--- config.mk ---
export PLATFORM = asap7
export DESIGN_NAME = fan_pwm_tach_ctrl
export DESIGN_NICKNAME = d
export VERILOG_FILES = /design/src/rtl/fan_pwm_tach_ctrl.sv
export SDC_FILE = /design/constraint.sdc
export NUM_CORES = 1
export LEC_CHECK = 0
export BUFFER_PORTS_ARGS = -buffer_cell BUFx2_ASAP7_75t_R
export CORE_ASPECT_RATIO = 0.6
export CORE_MARGIN = 1
export CORE_UTILIZATION = 62
export CORNER = WC
export CTS_CLUSTER_SIZE = 30
export DETAILED_ROUTE_END_ITERATION = 12
export PLACE_DENSITY = 0.83
export SYNTH_ARGS = -nofsm -noshare
export SYNTH_HDL_FRONTEND = slang
export SYNTH_SLANG_ARGS = --single-unit
--- constraint.sdc ---
# times in ps, capacitances in fF
create_clock -name clk -period 880 [get_ports clk]
set_input_delay 176 -clock clk [delete_from_list [all_inputs] [get_ports clk]]
set_output_delay 176 -clock clk [all_outputs]
set_load 2 [all_outputs]
--- src/rtl/fan_pwm_tach_ctrl.sv ---
// Multi-channel fan controller: shared-period glitch-free PWM with ramped duty,
// windowed tach edge counting, sticky stall detection and full-speed failsafe.
module fan_pwm_tach_ctrl #(
    parameter int unsigned NUM_FANS     = 3,
    parameter int unsigned DUTY_W       = 8,
    parameter int unsigned PERIOD       = 222,
    parameter int unsigned RST_DUTY     = 150,
    parameter int unsigned MIN_DUTY     = 40,
    parameter int unsigned RAMP_DIV     = 4,
    parameter int unsigned RAMP_STEP    = 2,
    parameter int unsigned TACH_W       = 16,
    parameter int unsigned TACH_WIN     = 7812500,
    parameter int unsigned STALL_MIN    = 2,
    parameter int unsigned FAIL_WINDOWS = 3
) (
    input  logic                         clk,
    input  logic                         rst,
    input  logic [NUM_FANS*DUTY_W-1:0]   duty_target,
    input  logic                         duty_load,
    input  logic                         force_full,
    input  logic                         fail_clr,
    input  logic [NUM_FANS-1:0]          tach_in,
    output logic [NUM_FANS-1:0]          pwm_out,
    output logic [NUM_FANS*DUTY_W-1:0]   duty_cur,
    output logic [NUM_FANS*TACH_W-1:0]   tach_count,
    output logic                         tach_valid,
    output logic [NUM_FANS-1:0]          fan_fail
);
    localparam logic [DUTY_W-1:0] P_D    = DUTY_W'(PERIOD);
    localparam logic [DUTY_W-1:0] MIN_D  = DUTY_W'(MIN_DUTY);
    localparam logic [DUTY_W-1:0] STEP_D = DUTY_W'(RAMP_STEP);
    // A reset target above PERIOD behaves exactly like PERIOD, so store it clamped.
    localparam logic [DUTY_W-1:0] RST_D  = DUTY_W'((RST_DUTY > PERIOD) ? PERIOD : RST_DUTY);
    localparam int unsigned WCW = (TACH_WIN > 1) ? $clog2(TACH_WIN) : 1;
    localparam int unsigned RDW = (RAMP_DIV > 1) ? $clog2(RAMP_DIV) : 1;
    localparam int unsigned LCW = $clog2(FAIL_WINDOWS + 1);

    function automatic logic [DUTY_W-1:0] clamp_tgt(input logic [DUTY_W-1:0] t);
        if (t == '0)         return '0;
        else if (t < MIN_D)  return MIN_D;
        else if (t > P_D)    return P_D;
        else                 return t;
    endfunction

    // One ramp step; never crosses the target and never rests between 0 and MIN_DUTY.
    function automatic logic [DUTY_W-1:0] ramp_step(input logic [DUTY_W-1:0] cur,
                                                     input logic [DUTY_W-1:0] tgt);
        if (cur == tgt)                             return cur;
        else if (cur < tgt) begin
            if (cur == '0)                          return (tgt < MIN_D) ? tgt : MIN_D;
            else if (tgt - cur <= STEP_D)           return tgt;
            else                                    return cur + STEP_D;
        end else begin
            if (tgt == '0 && cur <= MIN_D)          return '0;
            else if (cur - tgt <= STEP_D)           return tgt;
            else if (tgt == '0 && cur - STEP_D < MIN_D) return MIN_D;
            else                                    return cur - STEP_D;
        end
    endfunction

    logic [DUTY_W-1:0] r_pcnt;
    logic [RDW-1:0]    r_rdiv;
    logic [WCW-1:0]    r_wcnt;
    logic [NUM_FANS-1:0] r_pwm, r_s1, r_s2, r_s3, r_fail;
    logic              r_tvalid;
    logic [DUTY_W-1:0] r_duty [NUM_FANS];
    logic [DUTY_W-1:0] r_tgt  [NUM_FANS];
    logic [TACH_W-1:0] r_ecnt [NUM_FANS];
    logic [TACH_W-1:0] r_tcnt [NUM_FANS];
    logic [LCW-1:0]    r_low  [NUM_FANS];

    logic              w_bnd, w_rstep, w_wend;
    logic [NUM_FANS-1:0] w_edge;
    logic [TACH_W-1:0] w_fin  [NUM_FANS];

    assign w_bnd   = (r_pcnt == DUTY_W'(PERIOD - 1));
    assign w_rstep = (r_rdiv == RDW'(RAMP_DIV - 1));
    assign w_wend  = (r_wcnt == WCW'(TACH_WIN - 1));
    assign w_edge  = r_s2 & ~r_s3;

    // Closing count includes an edge landing on the window's last cycle.
    always_comb begin
        for (int unsigned i = 0; i < NUM_FANS; i++) begin
            w_fin[i] = (r_ecnt[i] == '1) ? r_ecnt[i] : r_ecnt[i] + TACH_W'(w_edge[i]);
        end
    end

    always_ff @(posedge clk) begin
        if (rst) begin
            r_pcnt   <= '0;
            r_rdiv   <= '0;
            r_wcnt   <= '0;
            r_pwm    <= '0;
            r_s1     <= '0;
            r_s2     <= '0;
            r_s3     <= '0;
            r_fail   <= '0;
            r_tvalid <= 1'b0;
            for (int unsigned i = 0; i < NUM_FANS; i++) begin
                r_duty[i] <= RST_D;
                r_tgt[i]  <= RST_D;
                r_ecnt[i] <= '0;
                r_tcnt[i] <= '0;
                r_low[i]  <= '0;
            end
        end else begin
            r_pcnt   <= w_bnd ? '0 : r_pcnt + 1'b1;
            r_wcnt   <= w_wend ? '0 : r_wcnt + 1'b1;
            r_tvalid <= w_wend;
            r_s1     <= tach_in;
            r_s2     <= r_s1;
            r_s3     <= r_s2;
            if (w_bnd) r_rdiv <= w_rstep ? '0 : r_rdiv + 1'b1;

            for (int unsigned i = 0; i < NUM_FANS; i++) begin
                r_pwm[i] <= (r_pcnt < r_duty[i]);
                if (duty_load) r_tgt[i] <= clamp_tgt(duty_target[i*DUTY_W +: DUTY_W]);
                if (w_bnd) begin
                    if (force_full || (|r_fail)) r_duty[i] <= P_D;
                    else if (w_rstep)            r_duty[i] <= ramp_step(r_duty[i], r_tgt[i]);
                end

                r_ecnt[i] <= w_wend ? '0 : w_fin[i];
                if (w_wend) r_tcnt[i] <= w_fin[i];

                // Clear first so a simultaneous fail-setting window end overrides it.
                if (fail_clr) begin
                    r_fail[i] <= 1'b0;
                    r_low[i]  <= '0;
                end
                if (r_duty[i] == '0) begin
                    r_low[i] <= '0;
                end else if (w_wend) begin
                    if (w_fin[i] < TACH_W'(STALL_MIN)) begin
                        if (!fail_clr && r_low[i] != LCW'(FAIL_WINDOWS)) r_low[i] <= r_low[i] + 1'b1;
                        if (r_low[i] >= LCW'(FAIL_WINDOWS - 1)) r_fail[i] <= 1'b1;
                    end else begin
                        r_low[i] <= '0;
                    end
                end
            end
        end
    end

    assign pwm_out    = r_pwm;
    assign tach_valid = r_tvalid;
    assign fan_fail   = r_fail;

    always_comb begin
        duty_cur   = '0;
        tach_count = '0;
        for (int unsigned i = 0; i < NUM_FANS; i++) begin
            duty_cur[i*DUTY_W +: DUTY_W]   = r_duty[i];
            tach_count[i*TACH_W +: TACH_W] = r_tcnt[i];
        end
    end
endmodule

==> metrics.yaml, run 1 <==
drt:
  ant_nets: 0
  firstDrtPassIters: 4
  drt-vias-per-instance: 8.58
  drt_iter0_markers: 367
  wl_um: 4320
  wl_per_cell_um: 2.41
  drc: 0
  vias: 15400
floorplanning:
  die_h_um: 16.0
  core_um2: 320
  ios: 111
  dieWidth_um: 25.3
  fp-row-count: 51
  die_area_um2: 404
  initial_core_util_pct: 63.0
critical_path:
  required_ps: 973
  endpoint_kind: "flip-flop"
  worst_ep_arrival_time_ps: 896
  crit_path_start_kind: "flip-flop"
  worstSetupPathType: "flip-flop to flip-flop"
  cp_max_fo: 6
place:
  portBuffers: 110
  hpwl_um: 3230
  gp_congestion: 0.598
  dpl_cell_area_um2: 203
  pre_cts_ws_ps: 81.8
power_and_ir_drop:
  power_density_nw_per_um2: 2470
  vdd_ir_drop_max_v: 0.00155
  intPower_uw: 373
  p_clk_share_pct: 41.4
  seqPwrFrac_pct: 42.5
  leakage_uw: 2.85
  swShare_pct: 28.3
  pwr-share-comb_pct: 16.1
  switchingPower_uw: 148
synth:
  synth_flop_cell: "DFFHQNx1"
  netlist_area_um2: 202
  postSynthAreaPerCell_um2: 0.120
  yosys_warnings: 2
  synth-seq-cells: 199
  async_flop_share_pct: 0
  syn_nets: 1715
  synth_cell_types: 44
  yosysSeqAreaShare_pct: 28.8
  syn_inst: 1681
timing:
  rsz0062_at_grt: "no"
  fin_skew_ps: 11.7
  hold_violations: 0
  setup_tns_ps: 0
  finalCritPeriodShare_pct: 91.2
  clock.fmax_mhz: 1250
  layout_setup_ws_ps: 77.1
  period_needed_ps: 803
  slew_violations: 0
  finalSetupViolations: 0
  worst_slew_margin_rel_pct: 13.6
  tightest_slew_ps: 276
clock_network:
  cts_resized: 0
  clockRootBuffer: "BUFx8"
  ctsLongestPathBuffers: 2
  cts_tree: "done"
  clk_pin_slew_ps: 24
  clk_latency_ps: 117
  htree_levels: 4
  cts_setup_buffers: 0
  cts_hold_buf: 0
  cts_buffers: 17
  numClockSinks: 199
finish:
  num-fill-cells: 1629
  area_growth_pct: 5.14
  num_antenna_cells: 0
  layout-drive-gt1-share_pct: 33.8
  multi_input_area_um2: 124
  final-seq-area_um2: 58.0
  stdcell_area_um2: 212
  finish.utilization_pct: 66.3
  layout.nets: 1710
run:
  max_cap_viol_count: 0
min_path:
  hold_path.class: "flip-flop to flip-flop"
global_routing:
  grt_overflow_total: 0
  grt_max_degree: 56
  grt_pass1_vias: 13300
  grt_pass1_wl_um: 6680
  track_usage_pct: 12.5
run_status:
  status: "complete, no violations"
sequential cells by signal (all words and copies together) (netlist names), 6 cells and up:
register  count
r_ecnt       48
r_wcnt       23
r_tgt        24
r_duty       24
r_low         6
r_tcnt       48
r_pcnt        8
power by group through the flow:
| stage | Sequential [µW] | Combinational (µW) | Clock [µW] |
|---|---|---|---|
| global placement | 229 | 82.1 | 0 |
| global route | 223 | 87.5 | 224 |
| floorplan | 224 | 78.7 | 0 |
| finish | 223 | 84.2 | 217 |
| detailed placement | 229 | 83.2 | 0 |
| CTS | 223 | 83.5 | 218 |
stage by stage:
| stage | power (µW) | cells | hold WS, ps |
|---|---|---|---|
| floorplan | 303 | 1681 | 71.7 |
| global placement | 311 | 1759 | 72.1 |
| detailed placement | 313 | 1759 | 75.8 |
| CTS | 524 | 1791 | 72.5 |
| global route | 535 | 1791 | 74.1 |
| finish | 524 | 1791 | 72.3 |
final cells by class:
class / count / share of cell area (%)
sequential: 199 / 27.4
tap: 102 / 1.40
clock inverter: 13 / 1.69
inverter: 181 / 3.76
timing repair buffer: 130 / 4.48
multi-input combinational: 1147 / 58.7
clock buffer: 19 / 2.64
cells in the mapped netlist, types with 2 or more instances:
cell	number	area share (%)
OA21x2	53	2.7
XNOR2x2	69	5.5
NAND3x1	6	0.48
AND3x1	118	5.1
OAI22x1	6	0.43
NOR3x1	10	0.80
AOI211x1	7	0.61
AND4x1	26	1.3
AND2x2	72	3.1
OAI21x1	37	2.1
INVx1	180	3.9
AO31x2	3	0.35
OR5x1	16	0.93
OA31x2	9	0.98
AO221x1	20	1.4
AND5x1	16	0.93
AO22x1	7	0.46
XOR2x2	37	2.9
AOI221x1	2	0.20
AO21x1	89	3.9
OA211x2	73	4.2
MAJx2	36	2.3
BUFx2	152	5.5
OR2x4	4	0.23
OA22x2	6	0.43
NOR2x1	46	2.0
OR3x1	98	4.3
OR4x1	44	2.2
AO32x1	20	1.2
AOI22x1	18	1.3
DFFHQNx1	199	29
FAx1	2	0.20
AOI21x1	18	1.0
OR5x2	3	0.20
NAND2x1	134	5.8
OR2x2	37	1.6
placed cells by master (no fill, tap or decap), drive strengths merged, types with 41 or more instances in the layout:
master	instances
AO21	89
XNOR2	69
OR3	98
AND3	119
OR4	44
NAND2	134
NOR2	46
OR2	41
AND2	72
OA21	53
OA211	73
INV	185
BUF	149
DFFHQN	199
cells by family after synthesis:
logic type,synth area share [%]
adders and majority gates,2.55
AOI/OAI and AO/OA,21.6
DFF,28.8
xor gates and xnor gates,8.43
and+or+nand+nor,29.1
buffers and inverters,9.55
worst max-delay path, cell delays in order, from the launching register on:
cell and delay [ps]:
DFFHQNx1 108, OR5x2 100, OR5x2 108, OR5x2 101, OR3x1 64, OR3x1 60
OR2x2 49, OR3x1 57, OR2x2 50, XOR2x2 53, AND2x2 29
per-layer routing:
metal	vias to the layer above	wire (µm)	GRT usage, %
M7	-	0	0
M4	113	658	3.73
M6	0	0	0
M3	1278	1870	22.1
M5	0	72	2.11
M2	8156	1720	33.6
M1	5814	-	-
path summary, 6_finish.rpt:
check | start | end | slack [ps] | cells past startpoint
hold reg to reg | r_s1[0] | r_s2[0] | 72 | 1
setup reg to reg | r_wcnt[0] | r_wcnt[21] | 77 | 10
hold / removal | r_s1[0] | r_s2[0] | 72 | 1
setup / recovery | r_wcnt[0] | r_wcnt[21] | 77 | 10
Note: power is estimated with default switching activity, not from simulation.
==> inputs of run 2 (changes only) <==
==> constraint.sdc (replaced) <==
# times in ps, capacitances in fF
create_clock -name clk -period 880 [get_ports clk]
set_input_delay 132 -clock clk [delete_from_list [all_inputs] [get_ports clk]]
set_output_delay 132 -clock clk [all_outputs]
set_load 2 [all_outputs]
==> metrics.yaml, run 2 (same netlist as run 1, synthesis figures left out) <==
run_status:
  status: "complete, no violations"
finish:
  layout_commonest_cell: "DFFHQNx1"
  num-fill-cells: 1667
  layout.nets: 1709
  biggestRegsByFlops: "r_ecnt (48), r_tcnt (48)"
  finish.utilization_pct: 66.0
  final_cell_mix: "DFFHQNx1, INVx1, NAND2x1"
  layout-drive-gt1-share_pct: 33.8
  num_antenna_cells: 0
  area_growth_pct: 4.67
critical_path:
  crit_chain: "OR5x2 -> OR5x2 -> OR5x2 -> OR3x1 -> OR3x1 -> OR2x2 -> OR3x1 -> OR2x2 -> XOR2x2 -> AND2x2"
  reg2reg_slack_ps: 76
  endpoint_kind: "flip-flop"
  reg2reg_depth: 10
  worstSetupPathType: "flip-flop to flip-flop"
  worst_ep_arrival_time_ps: 896
  cp_max_fo: 6
  regToRegEndpoint: "r_wcnt[21]"
  crit_path_start_kind: "flip-flop"
  required_ps: 972
  r2r_start: "r_wcnt[0]"
  critical_path.top_delay_family: "simple AND/OR/NAND/NOR gates"
  crit_slowest_cell: "DFFHQNx1"
  worst_path_largest_cell_delay_ps: 108
  crit_buf_inv: 0
drt:
  route.m3.wl_um: 1910
  drt_iter0_markers: 442
  wl_per_cell_um: 2.44
  drc: 0
  drt-vias-per-instance: 8.61
  m2Wirelength_um: 1750
  vias: 15400
  dr_wl_m4_um: 631
  firstDrtPassIters: 6
  ant_nets: 0
  wl_um: 4360
power_and_ir_drop:
  power_density_nw_per_um2: 2540
  leakage_uw: 2.86
  vdd_ir_drop_max_v: 0.00150
clock_network:
  ctsLongestPathBuffers: 2
  cts_resized: 0
  cts_hold_buf: 0
  numClockSinks: 199
  clk_latency_ps: 118
  cts_buffers: 17
  clk_pin_slew_ps: 21
  cts_setup_buffers: 0
  clockRootBuffer: "BUFx8"
  htree_levels: 4
  cts_tree: "done"
global_routing:
  grt_max_degree: 56
  grt_pass1_vias: 13600
  grt_pass1_wl_um: 6830
  track_usage_pct: 12.8
  grt_overflow_total: 0
floorplanning:
  initial_core_util_pct: 63.0
  die_h_um: 16.0
  fp-row-count: 51
  die_area_um2: 404
  core_um2: 320
  dieWidth_um: 25.3
  ios: 111
timing:
  rsz0062_at_grt: "no"
  hold_violations: 0
  finalSetupViolations: 0
  finalCritPeriodShare_pct: 91.4
  fin_skew_ps: 11.9
  setup_tns_ps: 0
  slew_violations: 0
  period_needed_ps: 804
  layout_setup_ws_ps: 76.1
  clock.fmax_mhz: 1240
  tightest_slew_ps: 271
  worst_slew_margin_rel_pct: 15.3
min_path:
  hold_path.class: "primary input to flip-flop"
  min_from: "tach_in[1]"
  holdPathStages: 2
  hold-path-endpoint: "r_s1[1]"
place:
  gp_congestion: 0.595
  pre_cts_ws_ps: 82.7
  portBuffers: 110
  hpwl_um: 3250
run:
  max_cap_viol_count: 0
-- run 2: cell count changes in the layout (fill, tap and decap cells not counted), moves of 2 or more --
| cell | before | now |
|---|---|---|
| BUFx2 | 130 | 128 |
| BUFx24 | 0 | 2 |
| CKINVDCx6p67 | 5 | 0 |
| CKINVDCx10 | 2 | 0 |
| BUFx10 | 1 | 3 |
| BUFx4f | 0 | 2 |
-- run 2: per-stage QoR --
stage | instances | area (µm²) | hold WS, ps | total power (µW)
after floorplan | 1681 | 202 | 71.7 | 303
after global placement | 1758 | 203 | 72.1 | 311
after detailed placement | 1758 | 203 | 72.9 | 312
after CTS | 1790 | 211 | 43.8 | 536
after global routing | 1790 | 211 | 41.3 | 546
final | 1790 | 211 | 45.2 | 536
-- run 2: how the worst max path moves through the flow --
| stage | start | slack, ps | depth (start not counted) | end |
|---|---|---|---|---|
| finish | r_wcnt[0] | 76 | 10 | r_wcnt[21] |
| detailed placement | r_wcnt[3] | 83 | 10 | r_wcnt[21] |
| floorplan | r_wcnt[0] | 112 | 10 | r_wcnt[21] |
| global route | r_wcnt[0] | 62 | 10 | r_wcnt[21] |
| CTS | r_wcnt[0] | 80 | 10 | r_wcnt[21] |
| global placement | r_wcnt[3] | 95 | 10 | r_wcnt[21] |
-- run 2: power by group --
part | total, µW | leakage (µW) | switching, µW | internal [µW]
registers | 223 | 0.529 | 7.46 | 215
logic | 84.5 | 2.17 | 41.6 | 40.8
clock network | 228 | 0.167 | 88.9 | 139
total | 536 | 2.86 | 138 | 395
-- run 2: layout make-up --
| class | instances | area (µm²) | share of cell area (%) |
|---|---|---|---|
| multi-input combinational | 1147 | 124 | 58.9 |
| sequential | 199 | 58.0 | 27.5 |
| timing repair buffer | 129 | 9.43 | 4.47 |
| inverter | 181 | 7.96 | 3.77 |
| clock buffer | 25 | 7.10 | 3.37 |
| tap | 102 | 2.97 | 1.41 |
| clock inverter | 7 | 1.20 | 0.567 |
-- run 2: metal layers --
layer | up-vias | GRT usage [%] | part of all wire (%)
M1 | 5812 | - | -
M2 | 8210 | 33.9 | 40
M3 | 1271 | 22.8 | 44
M4 | 113 | 3.97 | 14
M5 | 0 | 1.82 | 1.6
M6 | 0 | 0 | 0
M7 | - | 0 | 0
==> inputs of run 3 (changes only) <==
--- a/config.mk
+++ b/config.mk
@@ -13,6 +13,7 @@
 export CTS_CLUSTER_SIZE = 30
 export DETAILED_ROUTE_END_ITERATION = 12
 export PLACE_DENSITY = 0.83
+export REMOVE_ABC_BUFFERS = 1
 export SYNTH_ARGS = -nofsm -noshare
 export SYNTH_HDL_FRONTEND = slang
 export SYNTH_SLANG_ARGS = --single-unit
==> metrics.yaml, run 3 (same netlist as run 1, synthesis figures left out) <==
power_and_ir_drop:
  power_density_nw_per_um2: 2490
  intPower_uw: 383
  switchingPower_uw: 141
  seqPwrFrac_pct: 42.3
  leakage_uw: 2.86
  vdd_ir_drop_max_v: 0.00169
  finalPower_uw: 527
  pwr-share-comb_pct: 16.1
  swShare_pct: 26.8
  p_clk_share_pct: 41.6
drt:
  drt-vias-per-instance: 8.63
  wl_per_cell_um: 2.45
  dr_wl_m4_um: 696
  drt_iter0_markers: 557
  firstDrtPassIters: 4
  drc: 0
  ant_nets: 0
  vias: 15500
  wl_um: 4400
  route.m3.wl_um: 1850
  m2Wirelength_um: 1760
critical_path:
  critical_path.top_delay_family: "simple AND/OR/NAND/NOR gates"
  endpoint_kind: "flip-flop"
  cp_max_fo: 6
  crit_chain: "OR5x2 -> OR5x2 -> OR5x2 -> OR3x1 -> OR3x1 -> OR2x2 -> OR3x1 -> OR2x2 -> XOR2x2 -> AND2x2"
  crit_buf_inv: 0
  required_ps: 972
  worst_path_largest_cell_delay_ps: 106
  crit_slowest_cell: "DFFHQNx1"
  worstSetupPathType: "flip-flop to flip-flop"
  crit_path_start_kind: "flip-flop"
  worst_ep_arrival_time_ps: 897
global_routing:
  track_usage_pct: 12.8
  grt_pass1_wl_um: 6880
  grt_pass1_vias: 13400
  grt_overflow_total: 0
  grt_max_degree: 80
floorplanning:
  ios: 111
  initial_core_util_pct: 63.0
  fp-row-count: 51
  core_um2: 320
  dieWidth_um: 25.3
  die_area_um2: 404
  die_h_um: 16.0
timing:
  fin_skew_ps: 10.8
  slew_violations: 0
  rsz0062_at_grt: "no"
  hold_violations: 0
  worst_slew_margin_rel_pct: 12.8
  clock.fmax_mhz: 1240
  tightest_slew_ps: 279
  period_needed_ps: 804
  finalCritPeriodShare_pct: 91.4
  setup_tns_ps: 0
  finalSetupViolations: 0
finish:
  layout_commonest_cell: "DFFHQNx1"
  biggestRegsByFlops: "r_ecnt (48), r_tcnt (48)"
  num-fill-cells: 1651
  layout-drive-gt1-share_pct: 33.9
  final_cell_mix: "DFFHQNx1, INVx1, NAND2x1"
  num_antenna_cells: 0
  layout.nets: 1712
  area_growth_pct: 4.98
  multi_input_area_um2: 124
  final-seq-area_um2: 58.0
clock_network:
  cts_tree: "done"
  ctsLongestPathBuffers: 2
  cts_hold_buf: 0
  numClockSinks: 199
  htree_levels: 4
  cts_buffers: 17
  clk_pin_slew_ps: 22
  cts_setup_buffers: 0
  cts_resized: 0
  clockRootBuffer: "BUFx8"
  clk_latency_ps: 117
run:
  max_cap_viol_count: 0
place:
  portBuffers: 110
  gp_congestion: 0.609
  hpwl_um: 3310
min_path:
  hold_path.class: "primary input to flip-flop"
run_status:
  status: "complete, no violations"
## run 3: cell count changes in the layout (fill, tap and decap cells not counted), moves of 2 or more
cell,change
CKINVDCx6p67,+2
INVx6,-3
CKINVDCx8,+2
BUFx2,+3
INVx3,+2
## run 3: power by group through the flow
| stage | logic (µW) | registers (µW) | clock network (µW) |
|---|---|---|---|
| global route | 87.9 | 223 | 227 |
| finish | 85.0 | 223 | 219 |
| CTS | 83.8 | 223 | 220 |
| floorplan | 69.6 | 228 | 0 |
| global placement | 82.6 | 229 | 0 |
| detailed placement | 83.5 | 229 | 0 |
## run 3: worst paths after layout
path,from,slack (ps),cells after the start,end
max,r_wcnt[0],76,10,r_wcnt[21]
min,tach_in[0],45,2,r_s1[0]
max reg2reg,r_wcnt[0],76,10,r_wcnt[21]
min reg2reg,r_s1[2],74,1,r_s2[2]
## run 3: through the flow
step / area (µm²) / setup slack, ps / cells / util [%] / hold slack [ps]
final: 212 / 75.5 / 1793 / 66.2 / 45.2
after global routing: 212 / 57.0 / 1793 / 66.2 / 40.2
after CTS: 212 / 80.4 / 1793 / 66.2 / 41.9
after detailed placement: 203 / 83.4 / 1761 / 63.5 / 73.1
after global placement: 203 / 91.1 / 1761 / 63.5 / 72.8
after floorplan: 190 / 32.9 / 1527 / - / 70.2
## run 3: routing by layer
metal | up-vias | share of wire (%) | track usage, %
M1 | 5818 | - | -
M2 | 8233 | 40 | 34.5
M4 | 115 | 16 | 4.64
M6 | 0 | 0.068 | 0
M5 | 2 | 1.9 | 2.35
M3 | 1299 | 42 | 21.6
M7 | - | 0 | 0
## run 3: final cells by class
| type | instances | area share, % |
|---|---|---|
| sequential | 199 | 27.4 |
| timing repair buffer | 132 | 4.57 |
| multi-input combinational | 1147 | 58.7 |
| clock buffer | 22 | 3.00 |
| clock inverter | 10 | 1.10 |
| inverter | 181 | 3.76 |
| tap | 102 | 1.41 |
